Note: the PDK is modified. The flow below ran on ASAP7 with modified .lib files, in which the cells' delays, pin capacitances and power were randomly rescaled. The results are therefore not those of the original ASAP7. The other PDK files (.lef, .gds, wire RC) are unchanged.

$ cat config.mk
export PLATFORM = asap7
export DESIGN_NAME = cep_tx_sched_flat
export DESIGN_NICKNAME = d
export VERILOG_FILES = /design/src/rtl/cep_tx_sched_pkg.sv /design/src/rtl/cep_tx_sched_if.sv /design/src/rtl/cep_tx_sched_credit.sv /design/src/rtl/cep_tx_sched.sv /design/src/flat_wrapper.sv
export SDC_FILE = /design/constraint.sdc
export NUM_CORES = 1
export LEC_CHECK = 0
export BUFFER_PORTS_ARGS = -buffer_cell BUFx4_ASAP7_75t_R
export CORE_MARGIN = 0.5
export CORE_UTILIZATION = 40
export CORNER = WC
export CTS_BUF_LIST = BUFx2_ASAP7_75t_R
export DETAILED_ROUTE_END_ITERATION = 10
export MAX_ROUTING_LAYER = M5
export PLACE_DENSITY = 0.66
export SYNTH_ARGS = -nofsm -noshare
export SYNTH_HDL_FRONTEND = slang
export SYNTH_HIERARCHICAL = 1
export SYNTH_MINIMUM_KEEP_SIZE = 0
export SYNTH_SLANG_ARGS = --single-unit
export WC_NLDM_LIB_FILES = /design/modified/asap7sc7p5t_AO_RVT_SS_nldm_211120.lib /design/modified/asap7sc7p5t_INVBUF_RVT_SS_nldm_220122.lib /design/modified/asap7sc7p5t_OA_RVT_SS_nldm_211120.lib /design/modified/asap7sc7p5t_SIMPLE_RVT_SS_nldm_211120.lib /design/modified/asap7sc7p5t_SEQ_RVT_SS_nldm_220123.lib
$ cat constraint.sdc
# times in ps, capacitances in fF
create_clock -name clk -period 880 [get_ports clk]
set_input_delay 176 -clock clk [delete_from_list [all_inputs] [get_ports clk]]
set_output_delay 176 -clock clk [all_outputs]
set_load 2 [all_outputs]
$ cat src/rtl/cep_tx_sched_pkg.sv
// Shared types and constants for the CEP transmit scheduler.
// State encodings, source identifiers and link-level widths.
package cep_tx_sched_pkg;

  localparam int CEP_DATA_WIDTH   = 64;
  localparam int CEP_CREDIT_WIDTH = 8;

  typedef enum logic [1:0] {
    CEP_TXS_IDLE      = 2'd0,
    CEP_TXS_LOCK_REQ  = 2'd1,
    CEP_TXS_LOCK_RESP = 2'd2
  } txs_state_e;

  typedef enum logic {
    SRC_REQ  = 1'b0,
    SRC_RESP = 1'b1
  } src_e;

  function automatic src_e other_src(input src_e s);
    other_src = (s == SRC_REQ) ? SRC_RESP : SRC_REQ;
  endfunction

endpackage

$ cat src/rtl/cep_tx_sched_if.sv
// Beat handshake bundle: valid/data/last travel with the beat, rdy flows back.
interface cep_tx_sched_if
  import cep_tx_sched_pkg::*;
#(
  parameter int DW = CEP_DATA_WIDTH
) ();

  logic          val;
  logic [DW-1:0] data;
  logic          last;
  logic          rdy;

  modport master (output val, output data, output last, input rdy);
  modport slave  (input val, input data, input last, output rdy);

endinterface

$ cat src/rtl/cep_tx_sched_credit.sv
// Link credit counter: one credit per beat sent, one per far-end slot freed.
// Returns beyond the link buffer depth saturate and raise a sticky error.
module cep_credit_counter
  import cep_tx_sched_pkg::*;
#(
  parameter int CREDITS = 8
) (
  input  logic                        clk,
  input  logic                        rst,
  input  logic                        load_i,
  input  logic                        return_i,
  output logic [CEP_CREDIT_WIDTH-1:0] credits_o,
  output logic                        credit_err_o
);

  localparam logic [CEP_CREDIT_WIDTH-1:0] CREDITS_C = CEP_CREDIT_WIDTH'(CREDITS);

  logic [CEP_CREDIT_WIDTH-1:0] credits_q, credits_d;
  logic                        err_q, err_d;

  // Next credit count and sticky overflow flag.
  always_comb begin
    credits_d = credits_q;
    err_d     = err_q;
    case ({load_i, return_i})
      2'b10: credits_d = credits_q - 8'd1;
      2'b01: begin
        if (credits_q == CREDITS_C) begin
          err_d = 1'b1;
        end else begin
          credits_d = credits_q + 8'd1;
        end
      end
      default: credits_d = credits_q;
    endcase
  end

  // Counter and error registers.
  always_ff @(posedge clk or posedge rst) begin
    if (rst) begin
      credits_q <= CREDITS_C;
      err_q     <= 1'b0;
    end else begin
      credits_q <= credits_d;
      err_q     <= err_d;
    end
  end

  assign credits_o    = credits_q;
  assign credit_err_o = err_q;

endmodule

$ cat src/rtl/cep_tx_sched.sv
// CEP transmit scheduler: message-atomic round-robin between request and
// response sources into a one-entry output stage under link credit control.
module cep_tx_sched
  import cep_tx_sched_pkg::*;
#(
  parameter int CREDITS = 8,
  parameter int DW      = CEP_DATA_WIDTH
) (
  input  logic                        clk,
  input  logic                        rst,
  cep_tx_sched_if.slave               req_if,
  cep_tx_sched_if.slave               resp_if,
  cep_tx_sched_if.master              out_if,
  input  logic                        credit_return_i,
  output logic [CEP_CREDIT_WIDTH-1:0] credits_o,
  output logic                        busy_o,
  output logic                        credit_err_o
);

  txs_state_e    state_q, state_d;
  src_e          prio_q, prio_d;
  logic          out_val_q, out_val_d;
  logic [DW-1:0] out_data_q, out_data_d;
  logic          out_last_q, out_last_d;

  logic [CEP_CREDIT_WIDTH-1:0] credits_s;
  logic          can_load_s;
  logic          gnt_req_s, gnt_resp_s;
  logic          req_hs_s, resp_hs_s, load_s;

  assign can_load_s = (~out_val_q | out_if.rdy) & (credits_s != 8'd0);
  assign req_hs_s   = req_if.val & req_if.rdy;
  assign resp_hs_s  = resp_if.val & resp_if.rdy;
  assign load_s     = req_hs_s | resp_hs_s;

  // State and priority registers.
  always_ff @(posedge clk or posedge rst) begin
    if (rst) begin
      state_q <= CEP_TXS_IDLE;
      prio_q  <= SRC_REQ;
    end else begin
      state_q <= state_d;
      prio_q  <= prio_d;
    end
  end

  // Next state: lock on a non-final beat, release and rotate priority on the last.
  always_comb begin
    state_d = state_q;
    prio_d  = prio_q;
    case (state_q)
      CEP_TXS_IDLE: begin
        if (req_hs_s) begin
          if (req_if.last) begin
            prio_d = other_src(SRC_REQ);
          end else begin
            state_d = CEP_TXS_LOCK_REQ;
          end
        end else if (resp_hs_s) begin
          if (resp_if.last) begin
            prio_d = other_src(SRC_RESP);
          end else begin
            state_d = CEP_TXS_LOCK_RESP;
          end
        end else begin
          state_d = CEP_TXS_IDLE;
        end
      end
      CEP_TXS_LOCK_REQ: begin
        if (req_hs_s && req_if.last) begin
          state_d = CEP_TXS_IDLE;
          prio_d  = other_src(SRC_REQ);
        end else begin
          state_d = CEP_TXS_LOCK_REQ;
        end
      end
      CEP_TXS_LOCK_RESP: begin
        if (resp_hs_s && resp_if.last) begin
          state_d = CEP_TXS_IDLE;
          prio_d  = other_src(SRC_RESP);
        end else begin
          state_d = CEP_TXS_LOCK_RESP;
        end
      end
      default: begin
        state_d = CEP_TXS_IDLE;
        prio_d  = SRC_REQ;
      end
    endcase
  end

  // Grant and ready: a locked state serves only its owner; held low during reset.
  always_comb begin
    gnt_req_s  = 1'b0;
    gnt_resp_s = 1'b0;
    case (state_q)
      CEP_TXS_IDLE: begin
        if (req_if.val && (!resp_if.val || prio_q == SRC_REQ)) begin
          gnt_req_s = 1'b1;
        end else if (resp_if.val) begin
          gnt_resp_s = 1'b1;
        end else begin
          gnt_req_s  = 1'b0;
          gnt_resp_s = 1'b0;
        end
      end
      CEP_TXS_LOCK_REQ:  gnt_req_s  = 1'b1;
      CEP_TXS_LOCK_RESP: gnt_resp_s = 1'b1;
      default: begin
        gnt_req_s  = 1'b0;
        gnt_resp_s = 1'b0;
      end
    endcase
    req_if.rdy  = gnt_req_s  & can_load_s & ~rst;
    resp_if.rdy = gnt_resp_s & can_load_s & ~rst;
  end

  // Output stage: load the accepted beat, otherwise drain when the link takes it.
  always_comb begin
    out_val_d  = out_val_q;
    out_data_d = out_data_q;
    out_last_d = out_last_q;
    if (req_hs_s) begin
      out_val_d  = 1'b1;
      out_data_d = req_if.data;
      out_last_d = req_if.last;
    end else if (resp_hs_s) begin
      out_val_d  = 1'b1;
      out_data_d = resp_if.data;
      out_last_d = resp_if.last;
    end else if (out_if.rdy) begin
      out_val_d = 1'b0;
    end else begin
      out_val_d = out_val_q;
    end
  end

  // Output stage registers.
  always_ff @(posedge clk or posedge rst) begin
    if (rst) begin
      out_val_q  <= 1'b0;
      out_data_q <= '0;
      out_last_q <= 1'b0;
    end else begin
      out_val_q  <= out_val_d;
      out_data_q <= out_data_d;
      out_last_q <= out_last_d;
    end
  end

  cep_credit_counter #(
    .CREDITS (CREDITS)
  ) u_credit (
    .clk          (clk),
    .rst          (rst),
    .load_i       (load_s),
    .return_i     (credit_return_i),
    .credits_o    (credits_s),
    .credit_err_o (credit_err_o)
  );

  assign out_if.val  = out_val_q;
  assign out_if.data = out_data_q;
  assign out_if.last = out_last_q;
  assign credits_o   = credits_s;
  assign busy_o      = (state_q != CEP_TXS_IDLE) | out_val_q;

endmodule

$ cat src/flat_wrapper.sv
// flat-port wrapper written by rule: the top's interface ports become plain ports
module cep_tx_sched_flat import cep_tx_sched_pkg::*;
#(
  parameter int CREDITS = 8,
  parameter int DW      = CEP_DATA_WIDTH
)
  (clk, rst, credit_return_i, credits_o, busy_o, credit_err_o, req_if_val, req_if_data, req_if_last, req_if_rdy, resp_if_val, resp_if_data, resp_if_last, resp_if_rdy, out_if_val, out_if_data, out_if_last, out_if_rdy);
  cep_tx_sched_if #(.DW(DW)) req_if_i ();
  cep_tx_sched_if #(.DW(DW)) resp_if_i ();
  cep_tx_sched_if #(.DW(DW)) out_if_i ();
  input  logic clk;
  input  logic rst;
  input  logic credit_return_i;
  output logic [CEP_CREDIT_WIDTH-1:0] credits_o;
  output logic busy_o;
  output logic credit_err_o;
  input wire logic [$bits(req_if_i.val)-1:0] req_if_val;
  input wire logic [$bits(req_if_i.data)-1:0] req_if_data;
  input wire logic [$bits(req_if_i.last)-1:0] req_if_last;
  output wire logic [$bits(req_if_i.rdy)-1:0] req_if_rdy;
  input wire logic [$bits(resp_if_i.val)-1:0] resp_if_val;
  input wire logic [$bits(resp_if_i.data)-1:0] resp_if_data;
  input wire logic [$bits(resp_if_i.last)-1:0] resp_if_last;
  output wire logic [$bits(resp_if_i.rdy)-1:0] resp_if_rdy;
  output wire logic [$bits(out_if_i.val)-1:0] out_if_val;
  output wire logic [$bits(out_if_i.data)-1:0] out_if_data;
  output wire logic [$bits(out_if_i.last)-1:0] out_if_last;
  input wire logic [$bits(out_if_i.rdy)-1:0] out_if_rdy;
  assign req_if_i.val = req_if_val;
  assign req_if_i.data = req_if_data;
  assign req_if_i.last = req_if_last;
  assign req_if_rdy = req_if_i.rdy;
  assign resp_if_i.val = resp_if_val;
  assign resp_if_i.data = resp_if_data;
  assign resp_if_i.last = resp_if_last;
  assign resp_if_rdy = resp_if_i.rdy;
  assign out_if_val = out_if_i.val;
  assign out_if_data = out_if_i.data;
  assign out_if_last = out_if_i.last;
  assign out_if_i.rdy = out_if_rdy;
  cep_tx_sched #(.CREDITS(CREDITS), .DW(DW)) u_core (.clk(clk), .rst(rst), .req_if(req_if_i), .resp_if(resp_if_i), .out_if(out_if_i), .credit_return_i(credit_return_i), .credits_o(credits_o), .busy_o(busy_o), .credit_err_o(credit_err_o));
endmodule
$ cat asap7_excerpts/config.mk
# Some lines of asap7/config.mk
# The design's config.mk overrides what is set with ?=.
export DONT_USE_CELLS          = *x1p*_ASAP7* *xp*_ASAP7*
export DONT_USE_CELLS          += SDF* ICG*
export MIN_ROUTING_LAYER       ?= M2
export MIN_CLK_ROUTING_LAYER   ?= M4
export MAX_ROUTING_LAYER       ?= M7
$ cat asap7_excerpts/tech.lef
# Some lines of asap7/lef/asap7_tech_1x_201209.lef
LAYER M1
  TYPE ROUTING ;
  DIRECTION VERTICAL ;
  PITCH 0.036 ;
  WIDTH 0.018 ;
END M1
LAYER M2
  TYPE ROUTING ;
  DIRECTION HORIZONTAL ;
  WIDTH 0.018 ;
  PITCH 0.045 0.036 ;
END M2
LAYER M3
  TYPE ROUTING ;
  DIRECTION VERTICAL ;
  PITCH 0.036 ;
  WIDTH 0.018 ;
END M3
LAYER M4
  TYPE ROUTING ;
  DIRECTION HORIZONTAL ;
  PITCH 0.048 ;
  WIDTH 0.024 ;
END M4
LAYER M5
  TYPE ROUTING ;
  DIRECTION VERTICAL ;
  PITCH 0.048 ;
  WIDTH 0.024 ;
END M5
LAYER M6
  TYPE ROUTING ;
  DIRECTION HORIZONTAL ;
  PITCH 0.064 ;
  WIDTH 0.032 ;
END M6
LAYER M7
  TYPE ROUTING ;
  DIRECTION VERTICAL ;
  PITCH 0.064 ;
  WIDTH 0.032 ;
  TYPE ROUTING ;
  DIRECTION VERTICAL ;
END M7
# Some lines of asap7/lef/asap7sc7p5t_28_R_1x_220121a.lef
SITE asap7sc7p5t
  CLASS CORE ;
  SIZE 0.054 BY 0.270 ;
END asap7sc7p5t
$ cat asap7_excerpts/setRC.tcl
# Some lines of asap7/setRC.tcl
# kohm/um and fF/um, for estimates until the routed wires are extracted.
set_layer_rc -layer M2 -resistance 4.62311E-02 -capacitance 1.84542E-01
set_layer_rc -layer M3 -resistance 3.63251E-02 -capacitance 1.53955E-01
set_layer_rc -layer M4 -resistance 2.03083E-02 -capacitance 1.89434E-01
set_layer_rc -layer M5 -resistance 1.93005E-02 -capacitance 1.71593E-01
set_layer_rc -layer M6 -resistance 1.18619E-02 -capacitance 1.76146E-01
set_layer_rc -layer M7 -resistance 1.25311E-02 -capacitance 1.47030E-01
set_wire_rc -signal -resistance 3.23151E-02 -capacitance 1.73323E-01
set_wire_rc -clock -resistance 5.13971E-02 -capacitance 1.44549E-01
$ cat asap7_excerpts/modified/cells.lib
/* modified .lib (not the original values) */
/* An excerpt, not the whole library; the values are the modified ones that the flow read. Cells:
   for some kinds of gate, the type with the most instances after synthesis. It also covers part of
   the worst setup path after synthesis. Delay tables are given for some arcs of that path, cut to
   the rows and columns near its slews and loads. Of an arc's conditions, only those that set its
   delay on the path are kept. Further tables are examples, with their first few index points only.
   Units and nominal conditions, the same in each file, are given once. Other cells, attributes and
   tables are omitted. */
/* /design/modified/asap7sc7p5t_AO_RVT_SS_nldm_211120.lib (modified) */
library (asap7sc7p5t_AO_RVT_SS_nldm_211120) {
  delay_model : table_lookup;
  capacitive_load_unit (1,ff);
  leakage_power_unit : "1pW";
  time_unit : "1ps";
  voltage_unit : "1V";
  input_threshold_pct_fall : 50;
  input_threshold_pct_rise : 50;
  nom_voltage : 0.63;
  output_threshold_pct_fall : 50;
  output_threshold_pct_rise : 50;
  slew_lower_threshold_pct_fall : 10;
  slew_lower_threshold_pct_rise : 10;
  slew_upper_threshold_pct_fall : 90;
  slew_upper_threshold_pct_rise : 90;
  lu_table_template (delay_template_7x7_x1) {
    variable_1 : input_net_transition;
    variable_2 : total_output_net_capacitance;
  }
  power_lut_template (power_template_7x7_x1) {
    variable_1 : input_transition_time;
    variable_2 : total_output_net_capacitance;
  }
  cell (AO21x1_ASAP7_75t_R) {
    area : 0.08748;
    leakage_power () {
      value : 2935.85;
    }
    pin (Y) {
      direction : output;
      function : "(A1 * A2) + (B)";
      timing () {
        related_pin : "A2";
        timing_sense : positive_unate;
        timing_type : combinational;
        cell_fall (delay_template_7x7_x1) {
          index_1 ("5, 10");
          index_2 ("0.72, 1.44");
          values ( \
            "17.4946, 20.2832", \
            "18.1862, 20.9835" \
          );
        }
      }
      internal_power () {
        related_pin : "B";
        when : "(!A1 * !A2)";
        rise_power (power_template_7x7_x1) {
          index_1 ("5, 10, 20");
          index_2 ("0.72, 1.44");
          values ( \
            "0.102384, 0.105742", \
            "0.0994179, 0.102906", \
            "0.0939651, 0.0970518" \
          );
        }
      }
    }
    pin (A1) {
      direction : input;
      capacitance : 0.42704;
    }
    pin (A2) {
      direction : input;
      capacitance : 0.438449;
    }
    pin (B) {
      direction : input;
      capacitance : 0.439187;
    }
  }
}
/* /design/modified/asap7sc7p5t_INVBUF_RVT_SS_nldm_220122.lib (modified) */
library (asap7sc7p5t_INVBUF_RVT_SS_nldm_211120) {
  lu_table_template (delay_template_7x7_x1) {
    variable_1 : input_net_transition;
    variable_2 : total_output_net_capacitance;
  }
  cell (BUFx2_ASAP7_75t_R) {
    area : 0.0729;
    leakage_power () {
      value : 2432.81;
    }
    pin (Y) {
      direction : output;
      function : "A";
    }
    pin (A) {
      direction : input;
      capacitance : 0.49637;
    }
  }
  cell (BUFx3_ASAP7_75t_R) {
    area : 0.08748;
    pin (Y) {
      direction : output;
      function : "A";
      timing () {
        related_pin : "A";
        timing_sense : positive_unate;
        timing_type : combinational;
        cell_fall (delay_template_7x7_x1) {
          index_1 ("5, 10, 20");
          index_2 ("1.44, 2.88, 5.76, 11.52");
          values ( \
            "18.6145, 21.1411, 25.3887, 32.8661", \
            "19.824, 22.3639, 26.5941, 34.0884", \
            "22.5648, 25.1072, 29.3478, 36.8483" \
          );
        }
      }
    }
    pin (A) {
      direction : input;
      capacitance : 0.575953;
    }
  }
  cell (INVx1_ASAP7_75t_R) {
    area : 0.04374;
    leakage_power () {
      value : 707.158;
    }
    pin (Y) {
      direction : output;
      function : "!A";
      timing () {
        related_pin : "A";
        timing_sense : negative_unate;
        timing_type : combinational;
        cell_fall (delay_template_7x7_x1) {
          index_1 ("20, 40, 80, 160");
          index_2 ("0.72, 1.44, 2.88, 5.76, 11.52");
          values ( \
            "8.12599, 10.5306, 14.7978, 23.3138, 40.2826", \
            "10.9574, 14.3554, 19.4738, 27.9822, 44.9133", \
            "14.777, 19.6755, 26.857, 37.4198, 54.5088", \
            "19.9965, 26.7606, 36.6564, 51.65, 73.075" \
          );
        }
      }
    }
    pin (A) {
      direction : input;
      capacitance : 0.503526;
    }
  }
}
/* /design/modified/asap7sc7p5t_OA_RVT_SS_nldm_211120.lib (modified) */
library (asap7sc7p5t_OA_RVT_SS_nldm_211120) {
  lu_table_template (delay_template_7x7_x1) {
    variable_1 : input_net_transition;
    variable_2 : total_output_net_capacitance;
  }
  power_lut_template (power_template_7x7_x1) {
    variable_1 : input_transition_time;
    variable_2 : total_output_net_capacitance;
  }
  cell (OA211x2_ASAP7_75t_R) {
    area : 0.11664;
    pin (Y) {
      direction : output;
      function : "(A1 * B * C) + (A2 * B * C)";
      timing () {
        related_pin : "C";
        timing_sense : positive_unate;
        timing_type : combinational;
        when : "(A1 * !A2 * B)";
        cell_rise (delay_template_7x7_x1) {
          index_1 ("160, 320");
          index_2 ("1.44, 2.88, 5.76");
          values ( \
            "38.6919, 42.9122, 49.8134", \
            "46.4804, 51.023, 58.1828" \
          );
        }
      }
    }
    pin (A1) {
      direction : input;
      capacitance : 0.402741;
    }
    pin (A2) {
      direction : input;
      capacitance : 0.428449;
    }
    pin (B) {
      direction : input;
      capacitance : 0.324798;
    }
    pin (C) {
      direction : input;
      capacitance : 0.333889;
    }
  }
  cell (OA22x2_ASAP7_75t_R) {
    area : 0.1458;
    leakage_power () {
      value : 2530.3;
    }
    pin (Y) {
      direction : output;
      function : "(A1 * B1) + (A1 * B2) + (A2 * B1) + (A2 * B2)";
      internal_power () {
        related_pin : "B2";
        when : "(!A1 * A2 * !B1)";
        rise_power (power_template_7x7_x1) {
          index_1 ("5, 10");
          index_2 ("1.44, 2.88, 5.76");
          values ( \
            "0.126647, 0.132116, 0.137365", \
            "0.125024, 0.130271, 0.135646" \
          );
        }
      }
    }
    pin (A1) {
      direction : input;
      capacitance : 0.449903;
    }
    pin (A2) {
      direction : input;
      capacitance : 0.483857;
    }
    pin (B1) {
      direction : input;
      capacitance : 0.410067;
    }
    pin (B2) {
      direction : input;
      capacitance : 0.456873;
    }
  }
}
/* /design/modified/asap7sc7p5t_SIMPLE_RVT_SS_nldm_211120.lib (modified) */
library (asap7sc7p5t_SIMPLE_RVT_SS_nldm_211120) {
  lu_table_template (delay_template_7x7_x1) {
    variable_1 : input_net_transition;
    variable_2 : total_output_net_capacitance;
  }
  cell (AND2x2_ASAP7_75t_R) {
    area : 0.08748;
    leakage_power () {
      value : 2235.88;
    }
    pin (Y) {
      direction : output;
      function : "(A * B)";
      timing () {
        related_pin : "A";
        timing_sense : positive_unate;
        timing_type : combinational;
        cell_rise (delay_template_7x7_x1) {
          index_1 ("5, 10");
          index_2 ("1.44, 2.88");
          values ( \
            "24.6485, 29.5908", \
            "25.8906, 30.8305" \
          );
        }
      }
    }
    pin (A) {
      direction : input;
      capacitance : 0.295347;
    }
    pin (B) {
      direction : input;
      capacitance : 0.323656;
    }
  }
  cell (FAx1_ASAP7_75t_R) {
    area : 0.20412;
    leakage_power () {
      value : 3017.77;
    }
    pin (CON) {
      direction : output;
      function : "(!A * !B) + (!A * !CI) + (!B * !CI)";
      timing () {
        related_pin : "CI";
        timing_sense : negative_unate;
        timing_type : combinational;
        when : "(!A * B)";
        cell_rise (delay_template_7x7_x1) {
          index_1 ("20, 40");
          index_2 ("0.72, 1.44, 2.88");
          values ( \
            "18.5675, 24.0912, 34.9118", \
            "22.1322, 27.5735, 38.504" \
          );
        }
      }
    }
    pin (SN) {
      direction : output;
      function : "(A * B * !CI) + (A * !B * CI) + (!A * B * CI) + (!A * !B * !CI)";
    }
    pin (A) {
      direction : input;
      capacitance : 1.37876;
    }
    pin (B) {
      direction : input;
      capacitance : 1.50861;
    }
    pin (CI) {
      direction : input;
      capacitance : 1.1448;
    }
  }
  cell (NAND2x1_ASAP7_75t_R) {
    area : 0.08748;
    leakage_power () {
      value : 1805.22;
    }
    pin (Y) {
      direction : output;
      function : "(!A) + (!B)";
      timing () {
        related_pin : "A";
        timing_sense : negative_unate;
        timing_type : combinational;
        cell_rise (delay_template_7x7_x1) {
          index_1 ("10, 20");
          index_2 ("1.44, 2.88, 5.76");
          values ( \
            "14.8918, 21.3852, 34.1533", \
            "17.3334, 23.827, 36.6629" \
          );
        }
      }
    }
    pin (A) {
      direction : input;
      capacitance : 0.712172;
    }
    pin (B) {
      direction : input;
      capacitance : 0.711822;
    }
  }
  cell (NOR2x1_ASAP7_75t_R) {
    area : 0.08748;
    leakage_power () {
      value : 1947.64;
    }
    pin (Y) {
      direction : output;
      function : "(!A * !B)";
      timing () {
        related_pin : "A";
        timing_sense : negative_unate;
        timing_type : combinational;
        cell_rise (delay_template_7x7_x1) {
          index_1 ("5, 10, 20");
          index_2 ("0.72, 1.44");
          values ( \
            "8.50627, 11.3428", \
            "9.50185, 12.3595", \
            "11.2253, 14.1043" \
          );
        }
      }
    }
    pin (A) {
      direction : input;
      capacitance : 0.629937;
    }
    pin (B) {
      direction : input;
      capacitance : 0.640288;
    }
  }
  cell (OR3x1_ASAP7_75t_R) {
    area : 0.08748;
    pin (Y) {
      direction : output;
      function : "(A) + (B) + (C)";
      timing () {
        related_pin : "C";
        timing_sense : positive_unate;
        timing_type : combinational;
        cell_fall (delay_template_7x7_x1) {
          index_1 ("5, 10, 20");
          index_2 ("0.72, 1.44, 2.88");
          values ( \
            "26.3115, 29.6813, 35.1907", \
            "27.0128, 30.3857, 35.9053", \
            "28.2368, 31.6046, 37.1119" \
          );
        }
      }
    }
    pin (A) {
      direction : input;
      capacitance : 0.406392;
    }
    pin (B) {
      direction : input;
      capacitance : 0.378068;
    }
    pin (C) {
      direction : input;
      capacitance : 0.378454;
    }
  }
  cell (OR4x1_ASAP7_75t_R) {
    area : 0.10206;
    leakage_power () {
      value : 1518.44;
    }
    pin (Y) {
      direction : output;
      function : "(A) + (B) + (C) + (D)";
    }
    pin (A) {
      direction : input;
      capacitance : 0.409951;
    }
    pin (B) {
      direction : input;
      capacitance : 0.377311;
    }
    pin (C) {
      direction : input;
      capacitance : 0.374331;
    }
    pin (D) {
      direction : input;
      capacitance : 0.38846;
    }
  }
  cell (TIEHIx1_ASAP7_75t_R) {
    area : 0.04374;
    leakage_power () {
      value : 1.50093;
    }
    pin (H) {
      direction : output;
      function : "1";
    }
  }
  cell (XNOR2x2_ASAP7_75t_R) {
    area : 0.16038;
    leakage_power () {
      value : 3312.76;
    }
    pin (Y) {
      direction : output;
      function : "(A * B) + (!A * !B)";
      timing () {
        related_pin : "B";
        timing_sense : negative_unate;
        timing_type : combinational;
        when : "!A";
        cell_rise (delay_template_7x7_x1) {
          index_1 ("5, 10");
          index_2 ("1.44, 2.88");
          values ( \
            "29.8102, 33.4739", \
            "30.6729, 34.3392" \
          );
        }
      }
    }
    pin (A) {
      direction : input;
      capacitance : 0.857081;
    }
    pin (B) {
      direction : input;
      capacitance : 0.815851;
    }
  }
}
/* /design/modified/asap7sc7p5t_SEQ_RVT_SS_nldm_220123.lib (modified) */
library (asap7sc7p5t_SEQ_RVT_SS_nldm_220123) {
  lu_table_template (delay_template_7x7) {
    variable_1 : input_net_transition;
    variable_2 : total_output_net_capacitance;
  }
  power_lut_template (passive_power_template_7x1) {
    variable_1 : input_transition_time;
  }
  cell (DFFASRHQNx1_ASAP7_75t_R) {
    area : 0.37908;
    leakage_power () {
      value : 6006.59;
    }
    pin (QN) {
      direction : output;
      function : "IQN";
      timing () {
        related_pin : "CLK";
        timing_sense : non_unate;
        timing_type : rising_edge;
        cell_rise (delay_template_7x7) {
          index_1 ("5, 10, 20");
          index_2 ("0.72, 1.44, 2.88");
          values ( \
            "48.2631, 53.4668, 62.0956", \
            "49.442, 54.6551, 63.2814", \
            "51.8217, 57.0398, 65.6672" \
          );
        }
      }
    }
    pin (CLK) {
      direction : input;
      capacitance : 0.399263;
      internal_power () {
        when : "(!D * !RESETN * !SETN * !QN)";
        rise_power (passive_power_template_7x1) {
          index_1 ("5, 10");
          values ( \
            "0.256844, 0.254942" \
          );
        }
      }
    }
    pin (D) {
      direction : input;
      capacitance : 0.485586;
    }
    pin (RESETN) {
      direction : input;
      capacitance : 0.647703;
    }
    pin (SETN) {
      direction : input;
      capacitance : 0.944297;
    }
    ff (IQN,IQNN) {
      clear : "!SETN";
      clocked_on : "CLK";
      next_state : "!D";
      preset : "!RESETN";
    }
  }
}
The following results are with the modified .lib, not the original.
Yosys cells after proc, flatten, opt, wreduce, memory -nomap -nowiden:

Cells that the tools add are included.

* memories kept: 0
* input port bits: 136
* word-level logic and storage cells: 78
* memory bits (writable): 0
* output and inout port bits: 78
* bits in read-only memories: 0
* flip-flop bits (word level): 78
* latch bits: 0

* bitwise gates (word level): 13
* shift-type cells: 0
* multipliers: 0
* equality and inequality tests: 13
* $add $sub $neg: 2
* order comparisons: 0
* reductions and logical operators: 15
* divide/modulo/power cells: 0
* muxes and demuxes: 28

Operators with widths (count)
* 2-to-1 mux 64 bit: 2
* one-hot mux 8 bit (2 select lines): 1
* 2-to-1 mux 1 bit: 15
* 2-to-1 mux 2 bit: 5
* adder 8 x 1 -> 8 bit, second input constant: 1
* equality test 8 x 4 -> 1 bit, second input constant: 1
* 2-to-1 mux 8 bit: 1
* nonzero test 8 bit: 1
* subtractor 8 x 1 -> 8 bit, second input constant: 1
* bitwise AND 1 bit: 7
* inequality test 3 bit, second input constant: 2
* one-hot mux 2 bit (3 select lines): 1
* AND reduction 2 bit: 3
* nonzero test 2 bit: 3
* AND reduction 5 bit: 1
* equality test 2 x 1 -> 1 bit, second input constant: 2
* equality test 2 bit, second input constant: 2
* inequality test 2 x 1 -> 1 bit, second input constant: 2
* inequality test 4 x 3 -> 1 bit, second input constant: 1
* one-hot mux 1 bit (2 select lines): 2
* logical AND 1 bit: 3
* inequality test 3 x 1 -> 1 bit, second input constant: 1
* inequality test 3 x 2 -> 1 bit, second input constant: 1
* NOT 1 bit: 3
* other kinds (7): 9

Logic depth before layout (Yosys ltp):

* word-level depth: 12
* gate-level depth with buffers: 16
* mapped depth without buffers: 14

Modules after synthesis:

Netlist, hierarchy kept.

Modules (own cells, without submodules)
* cep_tx_sched: cells an instance 397, instances 1, sequential area each 26.157 um2, area each 56.381 um2
* cep_credit_counter: cells an instance 70, instances 1, sequential area each 3.412 um2, area each 9.273 um2

Worst setup path after synthesis:

OpenSTA, ideal clock, no wires.

* path kind: input -> register
* start point: input rst
* end point: register u_core.u_credit.credits_q[6], in the netlist u_core/u_credit/credits_o[6]
* data arrival time: 695.4 ps
* stages: 15
* setup time: 21.0 ps
* path buffers: 2
* data required time: 859.0 ps
* path slack: 163.5 ps
* cell sequence: INVx1 -> OA211x2 -> BUFx6f -> NAND3x1 -> BUFx3 -> NAND2x1 -> INVx1 -> NAND2x1 -> INVx1 -> FAx1 -> INVx1 -> OR5x1 -> OR3x1 -> AO21x1 -> XNOR2x2

* longest elaborated chain between the ends: 7
* elaborated cells between the ends (all ways): 12
* classes of those cells: eq/ne: 3; mux: 1; bitwise: 6; reduce/logical: 2

RTL lines
* start: declaration: line flat_wrapper.sv:12 `input logic rst;`
* NOT 1 bit *: line cep_tx_sched.sv:114, cep_tx_sched.sv:115
* bitwise AND 1 bit, on equally long branches: line cep_tx_sched.sv:114, cep_tx_sched.sv:115
* bitwise AND 1 bit, on equally long branches: line cep_tx_sched.sv:32, cep_tx_sched.sv:33
* bitwise OR 1 bit *: line cep_tx_sched.sv:34 `assign load_s = req_hs_s | resp_hs_s;`
* net u_core.load_s: line cep_tx_sched.sv:29 `logic req_hs_s, resp_hs_s, load_s;`
* equality test 2 x 1 -> 1 bit or equality test 2 bit (tied branches): line cep_tx_sched_credit.sv:25 `case ({load_i, return_i})`
* inequality test 2 bit (no line) or nonzero test 2 bit (tied branches)
* AND reduction 2 bit (no line)
* end signal: assignment: line cep_tx_sched_credit.sv:44 `credits_q <= credits_d;`
* end: declaration: line cep_tx_sched_credit.sv:18 `logic [CEP_CREDIT_WIDTH-1:0] credits_q, credits_d;`

Mark *: on every way through the listed nets, which the timed path passes. The rest lies on a longest branch.
A chain may end at the register's enable or synchronous reset.

Worst setup path after layout:

* start point: input out_if_rdy
* end point: register u_core.u_credit.credits_q[6], in the netlist u_core/u_credit/credits_o[6]

* longest elaborated chain between the ends: 9
* elaborated cells between the ends (all ways): 15
* classes of those cells: eq/ne: 3; mux: 1; bitwise: 9; reduce/logical: 2

RTL lines
* start: declaration: line flat_wrapper.sv:28 `input wire logic [$bits(out_if_i.rdy)-1:0] out_if_rdy;`
* bitwise OR 1 bit *: line cep_tx_sched.sv:31 `assign can_load_s = (~out_val_q | out_if.rdy) & (credits_s != 8'd0);`
* bitwise AND 1 bit *: line cep_tx_sched.sv:31
* bitwise AND 1 bit, on equally long branches (2 in a row): line cep_tx_sched.sv:114, cep_tx_sched.sv:115
* bitwise AND 1 bit, on equally long branches: line cep_tx_sched.sv:32, cep_tx_sched.sv:33
* bitwise OR 1 bit *: line cep_tx_sched.sv:34
* net u_core.load_s: line cep_tx_sched.sv:29
* equality test 2 x 1 -> 1 bit or equality test 2 bit (tied branches): line cep_tx_sched_credit.sv:25
* inequality test 2 bit (no line) or nonzero test 2 bit (tied branches)
* AND reduction 2 bit (no line)

Marked as above.

The excerpt's cells in the synthesized netlist:

Instances and area
* INVx1: count 88, area of all instances 3.849 um2
* DFFASRHQNx1: count 78, area of all instances 29.568 um2
* AO21x1: count 73, area of all instances 6.386 um2
* AND2x2: count 65, area of all instances 5.686 um2
* OA22x2: count 63, area of all instances 9.185 um2
* BUFx2: count 18, area of all instances 1.312 um2
* XNOR2x2: count 7, area of all instances 1.123 um2
* NAND2x1: count 7, area of all instances 0.612 um2
* OA211x2: count 6, area of all instances 0.700 um2
* OR4x1: count 6, area of all instances 0.612 um2
* OR3x1: count 6, area of all instances 0.525 um2
* BUFx3: count 5, area of all instances 0.437 um2
* NOR2x1: count 2, area of all instances 0.175 um2
* TIEHIx1: count 2, area of all instances 0.087 um2
* FAx1: count 1, area of all instances 0.204 um2
* types not in the excerpt (18): count 40, area of all instances 5.190 um2
* all cells: count 467, area of all instances 65.654 um2

Slew, load and delay along the worst setup path after synthesis:

OpenSTA, ideal clock, no wires.

* path kind: input -> register
* input arrival: 176.0 ps

Arc by arc
* INVx1: pins A to Y, edge in and out fall to rise, input transition 0.0 ps, load capacitance 45.03 fF, arc delay 177.7 ps
* OA211x2: pins C to Y, edge in and out rise to rise, input transition 389.5 ps, load capacitance 1.10 fF, arc delay 48.7 ps
* BUFx6f: pins A to Y, edge in and out rise to rise, input transition 17.6 ps, load capacitance 5.13 fF, arc delay 21.1 ps
* NAND3x1: pins B to Y, edge in and out rise to fall, input transition 13.8 ps, load capacitance 1.73 fF, arc delay 13.0 ps
* BUFx3: pins A to Y, edge in and out fall to fall, input transition 18.8 ps, load capacitance 5.05 fF, arc delay 28.0 ps
* NAND2x1: pins A to Y, edge in and out fall to rise, input transition 18.1 ps, load capacitance 1.97 fF, arc delay 19.3 ps
* INVx1: pins A to Y, edge in and out rise to fall, input transition 26.9 ps, load capacitance 1.54 fF, arc delay 12.2 ps
* NAND2x1: pins A to Y, edge in and out fall to rise, input transition 13.2 ps, load capacitance 2.58 fF, arc delay 20.8 ps
* INVx1: pins A to Y, edge in and out rise to fall, input transition 32.6 ps, load capacitance 5.27 fF, arc delay 24.8 ps
* FAx1: pins CI to CON, edge in and out fall to rise, input transition 34.5 ps, load capacitance 1.24 fF, arc delay 25.1 ps
* INVx1: pins A to Y, edge in and out rise to fall, input transition 41.3 ps, load capacitance 1.18 fF, arc delay 13.3 ps
* OR5x1: pins C to Y, edge in and out fall to fall, input transition 13.6 ps, load capacitance 0.82 fF, arc delay 42.6 ps
* OR3x1: pins C to Y, edge in and out fall to fall, input transition 16.6 ps, load capacitance 0.44 fF, arc delay 26.5 ps
* AO21x1: pins A2 to Y, edge in and out fall to fall, input transition 9.9 ps, load capacitance 0.73 fF, arc delay 18.2 ps
* XNOR2x2: pins B to Y, edge in and out fall to rise, input transition 9.4 ps, load capacitance 0.49 fF, arc delay 28.1 ps

* data arrival time: 695.4 ps
* data required time: 859.0 ps
* path slack: 163.5 ps

The following results are with the modified .lib, not the original.
==> metrics.yaml <==
outcome: "completed"
crit_start: "out_if_rdy"
startpoint_type: "primary input"
crit_type: "in -> reg"
wl_m4_um: 147
core_um2: 162
overflow: 0
finish.utilization: 0.564
synth_area_leader_cell: "DFFASRHQNx1"
intPower_uw: 429
pin_count: 214
htree_levels: 3
dpl.hpwl_um: 1110
synth_cells: 467
fin_cells: 832
ant_nets: 0
synth_area_per_cell_um2: 0.141
layout_commonest_cell: "BUFx4"
synth_seq_area_share: 0.450
cp-end-kind: "register"
hold_violations: 0
postCtsHoldBufs: 0
ys.flop_type: "DFFASRHQNx1"
powerDensity_nw_per_um2: 6420
slew_violations: 0
min_from: "u_core/u_credit/credit_err_o"
synth_fa_ha_area_frac: 0.00311
placed_cell_area_um2: 90.1
fin_skew_ps: 7.28
diodes: 0
ctsResizeCount: 0
gp_congestion: 0.602
period_share: 0.614
ys_types: 33
fin_crit_ps: 540
arrival_ps: 589
syn_area_um2: 65.7
drive_above_1_share: 0.523
die_x_um: 13.8
drt-vias-per-instance: 6.38
critPathRequiredTime_ps: 929
die_y_um: 13.8
grt_pass1_wl_um: 2490
tns_ps: 0
async_flop_share: 1.00
start_util: 0.406
synth_seq_cells: 78
power.switching_uw: 154
drc: 0
synth_simple_gate_area_frac: 0.137
mostFrequentLayoutCells: "BUFx4, INVx1, DFFASRHQNx1, TIEHIx1, AO21x1"
gr-usage-all-layers: 0.130
grt_pass1_vias: 5327
clk_pin_slew_ps: 42
slew_headroom: 0.110
clock_sink_count: 78
area_growth_pct: 38.9
worst_pin_slew_ps: 285
hold_path_depth: 2
maxCapViolCount: 0
max-vdd-ir-drop_mv: 1.40
clk_latency_ps: 72
dr_wl_m3_um: 716
fin_nets: 870
dieArea_um2: 191
synth_top_area_frac: 0.450
rsz0062_at_grt: "no"
routed.top_layer: "M5"
r2r.worst_path.cells: 13
synth_comb_area_leader: "compound AO/OA/AOI/OAI gates"
dp.cells: 816
clock-root-buffer: "BUFx2"
pwr-share-comb: 0.599
postCtsSetupBuffers: 0
wl_m2_um: 597
hold_path.class: "reg -> reg"
rows: 47
path_max_fanout: 67
synth_area_leaders: "DFFASRHQNx1, OA22x2, AO21x1, AND2x2, INVx1"
stdcell_area_um2: 91.2
clockPowerShare: 0.070
synthXorXnorAreaFrac: 0.0171
p_leak_uw: 1.23
switching_share: 0.264
first_pass_iters: 2
r2r_start: "u_core/u_credit/credits_o[3]"
clockBufferDepth: 2
max_freq_ghz: 1.85
wire_per_inst_um: 1.87
totalWireLength_um: 1560
io_buffers: 213
power_uw: 585
vias: 5312
drtIter0Drc: 183
grt_max_degree: 70
yosys_warnings: 34
synth-compound-area-share: 0.278
cts_buffers: 9
cts_tree: "built"
setup_viol: 0
seq_power_share: 0.331
[cell usage after synthesis, drive strengths merged, types with 2 or more instances]
library cell / n
OA211: 6
OR4: 6
NOR2: 2
XNOR2: 7
OR3: 6
AOI21: 2
OR2: 2
AO21: 73
INV: 88
NAND2: 8
BUF: 36
AND3: 5
AND4: 2
AND2: 66
TIEHI: 2
OA22: 63
AO31: 2
DFFASRHQN: 78
OA21: 5
[cells by family (layout without fill, tap and decap cells)]
logic type | count (synthesis) | after routing
AOI/OAI and AO/OA | 156 | 156
xor gates and xnor gates | 7 | 7
adders and majority gates | 1 | 1
buffers and inverters | 124 | 319
DFF | 78 | 78
other | 2 | 78
and+or+nand+nor | 99 | 99
[layer usage]
layer | up-vias | GRT usage
M6 | 0 | -
M3 | 357 | 0.189
M1 | 1994 | -
M5 | 0 | 0.0456
M2 | 2830 | 0.229
M4 | 131 | 0.0322
M7 | - | -
[flip-flops by register name, indices dropped and copies added (netlist names)]
signal                        flops
u_core/out_if.val                 1
u_core/u_credit/credits_o         8
u_core/state_q                    2
u_core/prio_q                     1
u_core/out_if.last                1
u_core/u_credit/credit_err_o      1
u_core/out_if.data               64
[through the flow]
step | worst slack [ps] | hold slack, ps
6_report | 340 | 56.5
3_3_place_gp | 276 | 58.5
2_1_floorplan | 164 | 62.1
3_5_place_dp | 268 | 58.1
4_1_cts | 343 | 57.1
5_1_grt | 327 | 58.1
[critical path: stages]
cell and delay (ps):
BUFx4 26, OR2x2 20, OA211x2 43, NAND2x2 88, NAND2x1 35, INVx1 18, NAND2x1 18, INVx1 32
FAx1 26, OR3x1 29, OR3x1 26, AO21x1 19, XNOR2x2 29
[power by group through the flow]
stage	clock [µW]	combinational [µW]	sequential, µW
finish	40.9	350	194
global route	44.7	363	196
CTS	42.1	352	194
detailed placement	0	351	197
global placement	0	349	197
floorplan	0	225	194
[worst paths after layout]
kind                                                 to  slack [ps]
max                        u_core/u_credit/credits_o[6]         340
min                        u_core/u_credit/credit_err_o          56
max reg2reg                u_core/u_credit/credits_o[6]         361
min reg2reg                u_core/u_credit/credit_err_o          56
max in group asynchronous         u_core/out_if.data[8]         628
min in group asynchronous  u_core/u_credit/credits_o[4]         130
[area by class of cell]
class,count,area (µm²)
fillers,914,70.6
flip-flops and latches,78,29.6
multi-input cells,263,28.6
repair buffers,215,21.9
inverters,88,3.86
tie cells,78,3.41
well taps,94,2.74
clock buffers,9,0.656
clock inverters,7,0.452
Power figures use the tool's default switching activity.
